--- src/rtl/regfile_pkg.sv ---
// Shared defaults and types for the multi-port register file.
// Latency: none (declarations only).
// Backpressure: none (declarations only).
package regfile_pkg;

   // Defaults match the original 32 x 32 RISC-V register file.
   localparam int REGFILE_XLEN  = 32;
   localparam int REGFILE_NREGS = 32;
   localparam int REGFILE_AW    = $clog2(REGFILE_NREGS);

   // Register index and data word at the default geometry.
   typedef logic [REGFILE_AW-1:0]   reg_addr_t;
   typedef logic [REGFILE_XLEN-1:0] xword_t;

endpackage

--- src/rtl/regfile_scoreboard.sv ---
// Pending-register scoreboard: one bit per register, set by reservation, cleared by writeback/flush.
// Latency: pending updates at the edge; rsv_ready and blocked are combinational from current state.
// Backpressure: refuses a reservation (rsv_ready=0) on a register already pending and not being written.
//
// Ports: clk/reset_n; wr_addr/wr_data_valid (clear); rsv_addr/rsv_valid/rsv_ready (set);
//        flush (clear all); rd_addr per read port -> blocked per read port; pending vector.
module regfile_scoreboard
   import regfile_pkg::*;
#(
   parameter  int NREGS    = REGFILE_NREGS,
   parameter  int ZERO_REG = 1,
   parameter  int NRD      = 2,
   localparam int AW       = $clog2(NREGS)
) (
   input  logic                   clk,
   input  logic                   reset_n,
   input  logic [AW-1:0]          wr_addr,
   input  logic                   wr_data_valid,
   input  logic [AW-1:0]          rsv_addr,
   input  logic                   rsv_valid,
   output logic                   rsv_ready,
   input  logic                   flush,
   input  logic [NRD-1:0][AW-1:0] rd_addr,
   output logic [NRD-1:0]         blocked,
   output logic [NREGS-1:0]       pending
);

   logic [NREGS-1:0] pending_q;
   logic [NREGS-1:0] pending_d;
   logic             zero_rsv;
   logic             rsv_take;

   // A register being written this cycle may be re-reserved: the write
   // clears the bit and the reservation sets it again at the same edge.
   always_comb begin
      zero_rsv  = (ZERO_REG != 0) && (rsv_addr == '0);
      rsv_ready = zero_rsv || !pending_q[rsv_addr] ||
                  (wr_data_valid && (wr_addr == rsv_addr));
      rsv_take  = rsv_valid && rsv_ready && !flush && !zero_rsv;
   end

   // Priority, lowest to highest: hold, write clear, flush, reservation.
   // Flush already suppresses rsv_take, so it effectively wins over it.
   always_comb begin
      pending_d = pending_q;
      if (wr_data_valid) begin
         pending_d[wr_addr] = 1'b0;
      end
      if (flush) begin
         pending_d = '0;
      end
      if (rsv_take) begin
         pending_d[rsv_addr] = 1'b1;
      end
      if (ZERO_REG != 0) begin
         pending_d[0] = 1'b0;
      end
   end

   always_ff @(posedge clk or negedge reset_n) begin
      if (!reset_n) begin
         pending_q <= '0;
      end else begin
         pending_q <= pending_d;
      end
   end

   always_comb begin
      for (int p = 0; p < NRD; p++) begin
         blocked[p] = pending_q[rd_addr[p]];
      end
   end

   assign pending = pending_q;

endmodule

--- src/rtl/regfile_mp.sv ---
// Multi-port register file (NRD read ports, one write port) with a pending-register interlock.
// Latency: 1 cycle for read data/ack and for write ack; same-cycle write forwarded when BYPASS=1.
// Backpressure: a read of a pending register is not acked until writeback; reservations gated by rsv_ready.
//
// Ports: clk, reset_n (async active-low);
//        rd_addr/rd_addr_valid -> rd_data/rd_data_ack (registered, one set per port);
//        wr_addr/wr_data/wr_data_valid -> wr_ack (registered);
//        rsv_addr/rsv_valid/rsv_ready (combinational ready); flush; pending (scoreboard state).
module regfile_mp
   import regfile_pkg::*;
#(
   parameter  int XLEN     = REGFILE_XLEN,
   parameter  int NREGS    = REGFILE_NREGS,
   parameter  int NRD      = 2,
   parameter  int ZERO_REG = 1,
   parameter  int BYPASS   = 1,
   localparam int AW       = $clog2(NREGS)
) (
   input  logic                     clk,
   input  logic                     reset_n,
   input  logic [NRD-1:0][AW-1:0]   rd_addr,
   input  logic [NRD-1:0]           rd_addr_valid,
   output logic [NRD-1:0][XLEN-1:0] rd_data,
   output logic [NRD-1:0]           rd_data_ack,
   input  logic [AW-1:0]            wr_addr,
   input  logic [XLEN-1:0]          wr_data,
   input  logic                     wr_data_valid,
   output logic                     wr_ack,
   input  logic [AW-1:0]            rsv_addr,
   input  logic                     rsv_valid,
   output logic                     rsv_ready,
   input  logic                     flush,
   output logic [NREGS-1:0]         pending
);

   logic [XLEN-1:0] regs [NREGS];
   logic [NRD-1:0]  blocked;
   logic            wr_en;

   regfile_scoreboard #(
      .NREGS    (NREGS),
      .ZERO_REG (ZERO_REG),
      .NRD      (NRD)
   ) u_scoreboard (
      .clk           (clk),
      .reset_n       (reset_n),
      .wr_addr       (wr_addr),
      .wr_data_valid (wr_data_valid),
      .rsv_addr      (rsv_addr),
      .rsv_valid     (rsv_valid),
      .rsv_ready     (rsv_ready),
      .flush         (flush),
      .rd_addr       (rd_addr),
      .blocked       (blocked),
      .pending       (pending)
   );

   // Writes to x0 are dropped when it is hardwired, but still acked.
   assign wr_en = wr_data_valid && !((ZERO_REG != 0) && (wr_addr == '0));

   always_ff @(posedge clk or negedge reset_n) begin
      if (!reset_n) begin
         for (int r = 0; r < NREGS; r++) begin
            regs[r] <= '0;
         end
         wr_ack <= 1'b0;
      end else begin
         if (wr_en) begin
            regs[wr_addr] <= wr_data;
         end
         wr_ack <= wr_data_valid;
      end
   end

   for (genvar i = 0; i < NRD; i++) begin : g_rd
      logic            hit_wr;
      logic            is_zero;
      logic [XLEN-1:0] data_q;
      logic            ack_q;

      assign hit_wr  = wr_data_valid && (wr_addr == rd_addr[i]);
      assign is_zero = (ZERO_REG != 0) && (rd_addr[i] == '0);

      // Forwarding is checked before the pending lookup so a writeback
      // releases a stalled read in the same cycle when BYPASS=1. With
      // BYPASS=0 the stall lasts one more cycle and then reads the array.
      always_ff @(posedge clk or negedge reset_n) begin
         if (!reset_n) begin
            data_q <= '0;
            ack_q  <= 1'b0;
         end else if (!rd_addr_valid[i]) begin
            ack_q <= 1'b0;
         end else if (is_zero) begin
            data_q <= '0;
            ack_q  <= 1'b1;
         end else if ((BYPASS != 0) && hit_wr) begin
            data_q <= wr_data;
            ack_q  <= 1'b1;
         end else if (blocked[i]) begin
            ack_q <= 1'b0;
         end else begin
            data_q <= regs[rd_addr[i]];
            ack_q  <= 1'b1;
         end
      end

      assign rd_data[i]     = data_q;
      assign rd_data_ack[i] = ack_q;
   end

endmodule
--- config.mk ---
export PLATFORM = ihp-sg13g2
export DESIGN_NAME = regfile_mp
export DESIGN_NICKNAME = d
export VERILOG_FILES = /design/src/rtl/regfile_pkg.sv /design/src/rtl/regfile_scoreboard.sv /design/src/rtl/regfile_mp.sv
export SDC_FILE = /design/constraint.sdc
export NUM_CORES = 2
export LEC_CHECK = 0
export BUFFER_PORTS_ARGS = -buffer_cell sg13g2_buf_4
export CAP_MARGIN = 20
export CORE_UTILIZATION = 40
export DETAILED_ROUTE_END_ITERATION = 8
export PLACE_DENSITY_LB_ADDON = 0.05
export SLEW_MARGIN = 20
export SYNTH_ARGS = -nofsm -noshare
export SYNTH_HDL_FRONTEND = slang
export SYNTH_HIERARCHICAL = 1
export SYNTH_SLANG_ARGS = --single-unit
--- constraint.sdc ---
create_clock -name clk -period 1.8 [get_ports clk]
set_input_delay 0.09 -clock clk [delete_from_list [all_inputs] [get_ports clk]]
set_output_delay 0.09 -clock clk [all_outputs]
set_load 0.01 [all_outputs]
==> run summary <==
=======================================================================================
Cell-internal power                                                            0.0607 W
Critical-path maximum fanout                                                          4
Failing checks                                                             max-fanout violations
Classification of the worst setup path                                     flop to flop
Max-fanout violation count                                                            2
Reg power frac                                                                    55.1%
Final Net Count                                                                    5126
Final period utilization                                                          93.6%
Area occupied by registers                                                   0.0534 mm²
Avg Vias per Cell                                                                  7.77
CP Data Arrival Time                                                            1.99 ns
# Taps                                                                                0
Combinational family with the most area after synthesis                    multiplexers
Cell Rows                                                                           137
Most instantiated cells after synthesis                                    1107 x sg13g2_mux2_1, 1090 x sg13g2_dfrbpq_1, 534 x sg13g2_mux4_1
Net Switching                                                                  0.0141 W
Total length of routed Metal3 wires                                           143000 µm
Critical path capture point type                                                   flop
Count of distinct cell types in the synthesized netlist                              40
Remaining antenna violation count after routing                                       0
Wl on Metal2                                                                  150000 µm
Top post-synthesis cells by area                                           sg13g2_dfrbpq_1 49%, sg13g2_mux4_1 19%, sg13g2_mux2_1 19%
Compound-gate portion of the synthesized area                                     3.42%
Final wirelength                                                              298000 µm
Startpoint Class                                                                   flop
Total of endpoints with negative setup slack in the final report                      0
Hpwl dp                                                                       225000 µm
Grt total ovfl                                                                        0
PortBufs                                                                            157
Time the final worst path needs with I/O delays and setup                       1.69 ns
Actual transition at the worst max-transition pin                              0.502 ns
Detailed-routed wire length on Metal4                                           5710 µm
Number of violations reported at the end of detailed-routing iteration 0           2412
Synthesized-area fraction occupied by xor and xnor cells                         0.201%
Routability congestion estimate from global placement                             0.479
Insertion delay of the later-clocked pin in the worst-skew pair                 0.44 ns
Max stage delay on crit path                                                    0.23 ns
Clock sinks                                                                        1090
Fraction of the yosys area taken by sequential cells                              49.3%
Final Hold Vio Count                                                                  0
CTS tree                                                                           done
GRT Resource Usage Total                                                          12.2%
Post-synth design cell area                                                   0.108 mm²
Fillcell total                                                                    14600
IO Count                                                                            159
Die area                                                                      0.308 mm²
Kind of path behind the tightest hold check                                input pin to flop
Total Negative Setup Slacks                                                        0 ns
Max-capacitance violation count                                                       0
CP cell instances                                                          mux4_1, mux4_1, mux2_1, buf_8, buf_16, buf_1, nor3_2, buf_8, nand3_1, nand3_1
Initial Util                                                                      40.2%
Worst rel slew slack                                                              80.0%
Post-route clock skew                                                         0.0147 ns
Post-synth net total                                                               4177
Die boundary width                                                               555 µm
CP max stage cell                                                          sg13g2_mux4_1
Simple-Gate Fraction of Synth Area                                                4.00%
Cell type with the highest aggregate area in the netlist                   sg13g2_dfrbpq_1
Critical path buffers and inverters                                                   4
Most common cell in the netlist                                            sg13g2_mux2_1
Clk slew on worst S/H paths                                                     0.03 ns
Most used flip-flop cell after synthesis                                   sg13g2_dfrbpq_1
Largest delay contributor family on the critical path                      multiplexers
Vertical die dimension                                                           555 µm
Number of global-route vias before repair                                         42800
Initial antenna violation count                                                       3
P per Cell Area                                                              594 mW/mm²
Drt wl/cell                                                                     58.7 µm
Setup repair after global routing missed its margin                                true
Average cell area after synthesis                                              26.3 µm²
Root buffer selected by CTS                                                sg13g2_buf_16
Area occupied by multi-input gates                                           0.0488 mm²
Leakage                                                                        10000 nW
Worst IR Drop VDD                                                               11.4 mV
Final setup slack of the worst path                                            0.115 ns
Count of synthesis-stage warnings from yosys                                          4
Number of flip-flops and latches in the synthesized netlist                        1090
Area of the core                                                              0.269 mm²
Share of cells above drive strength 1                                             16.8%
Final Slew Violations                                                                 0
CP Data Required Time                                                           2.11 ns
Total via count after detailed routing                                            39400
Total clock buffers created by CTS                                                  186
Number of buffers between clock root and the deepest sink                             4
Fraction of power spent switching nets                                            18.9%
Area share of the largest cell type after synthesis                               49.3%
Largest net degree at the start of global routing                                    17
Result of the run                                                          finished, violations left
Peak clock frequency supported by timing                                      0.593 GHz
Multiplexer area fraction after synthesis                                         37.3%
Part of the power in the clock network                                            32.1%
Layout overhead on the synthesized area                                           16.2%
Synthesized instance count                                                         4118
Remaining routing DRC violations                                                      0
Wire length of the first global-routing pass                                  413000 µm
Share of power burned in combinational logic                                      12.8%
Detailed-router iteration count before antenna repair                                 5
Worst setup slack after placement                                             -0.275 ns
H-tree levels                                                                         5
=======================================================================================
[worst paths after layout]
path	start	to	slack, ns	cells past startpoint
min in group asynchronous	reset_n	regs[178]	0.43	3
max in group asynchronous	reset_n	regs[503]	0.71	6
hold reg to reg	g_rd[1].data_q[3]	g_rd[1].data_q[3]	0.31	2
setup / recovery	u_scoreboard/pending[30]	g_rd[0].data_q[25]	0.11	10
setup reg to reg	u_scoreboard/pending[30]	g_rd[0].data_q[25]	0.11	10
hold / removal	wr_addr[0]	u_scoreboard/pending[12]	0.19	5
[registers in the layout (all words and copies together) (netlist names)]
register and cells:
g_rd.ack_q 2, wr_ack 1, regs 992, u_scoreboard/pending 31, g_rd.data_q 64
[placed cells by master, fill, tap and decap left out, types with 6 or more instances in the layout]
| cell type | n |
|---|---|
| sg13g2_buf_1 | 617 |
| sg13g2_o21ai_1 | 145 |
| sg13g2_a21oi_2 | 7 |
| sg13g2_nand2b_1 | 69 |
| sg13g2_buf_16 | 207 |
| sg13g2_nor4_2 | 6 |
| sg13g2_nand2_1 | 68 |
| sg13g2_buf_8 | 133 |
| sg13g2_a21oi_1 | 26 |
| sg13g2_nor2_1 | 51 |
| sg13g2_or3_1 | 8 |
| sg13g2_nand3_1 | 49 |
| sg13g2_and2_1 | 29 |
| sg13g2_xnor2_1 | 7 |
| sg13g2_mux4_1 | 534 |
| sg13g2_nor3_1 | 41 |
| sg13g2_nor2b_1 | 69 |
| sg13g2_inv_1 | 43 |
| sg13g2_buf_4 | 266 |
| sg13g2_nand4_1 | 12 |
| sg13g2_a221oi_1 | 46 |
| sg13g2_nand2_2 | 24 |
| sg13g2_dlygate4sd3_1 | 48 |
| sg13g2_nand3b_1 | 16 |
| sg13g2_dfrbpq_1 | 1086 |
| sg13g2_xor2_1 | 8 |
| sg13g2_or2_1 | 6 |
| sg13g2_a22oi_1 | 119 |
| sg13g2_mux2_1 | 1106 |
| sg13g2_a21o_1 | 7 |
| sg13g2_buf_2 | 188 |
[power by group through the flow]
| stage | Sequential (W) | Clock [W] | Combinational, W |
|---|---|---|---|
| after floorplan | 0.0405 | 0 | 0.00689 |
| final | 0.0412 | 0.0240 | 0.00958 |
| after global placement | 0.0415 | 0 | 0.00944 |
| after CTS | 0.0412 | 0.0240 | 0.00958 |
| after detailed placement | 0.0414 | 0 | 0.00946 |
| after global routing | 0.0416 | 0.0250 | 0.0103 |
[timing repair]
| action | CTS | global route |
|---|---|---|
| resized for setup | 11 | 26 |
| hold endpoints to repair | 654 | 0 |
| hold buffers | 48 | 0 |
| setup buffers | 7 | 7 |
| setup endpoints to repair | 14 | 80 |
| pin swaps | 4 | 17 |
[metal layers]
metal   share of wire [%]  vias to the layer above  track usage, %
Metal4                1.9                        2           0.201
Metal3                 48                      593            21.1
Metal2                 50                    19800            28.1
Metal1                  -                    19000               -
Metal5             0.0027                        -               0
[final cells by class]
cell class	count	share of cell area, %
antenna	4	0.0173
clock buffer	196	7.07
inverter	46	0.203
multi-input combinational	2479	38.8
sequential	1090	42.5
tie	1	0.00577
timing repair buffer	1263	11.5
[metrics by stage]
step           hold slack (ns)  cells  total power (W)  area (µm²)  util (%)
2_1_floorplan            0.122   4118           0.0473      108000         -
3_3_place_gp             0.289   4818           0.0509      116000      43.0
3_5_place_dp             0.295   4818           0.0509      116000      43.0
4_1_cts                 0.0530   5069           0.0748      126000      46.6
5_1_grt                  0.103   5075           0.0769      126000      46.7
6_report                 0.193   5079           0.0748      126000      46.7
[worst reg2reg max path: cells and delay by family, from the launching register on]
family / cells / stage delay (ns)
buffers and inverters: 4 / 0.47
flip-flops: 1 / 0.19
multiplexers: 3 / 0.58
AND/OR/NAND/NOR: 3 / 0.33
[cell families (layout without fill, tap and decap cells)]
| logic type | after synthesis | count (layout) |
|---|---|---|
| AOI/OAI and AO/OA | 350 | 350 |
| buffers and inverters | 548 | 1505 |
| muxes | 1641 | 1641 |
| other | 1 | 5 |
| DFF | 1090 | 1090 |
| and+or+nand+nor | 473 | 473 |
| xor gates and xnor gates | 15 | 15 |
Note: power is estimated with default switching activity, not from simulation.
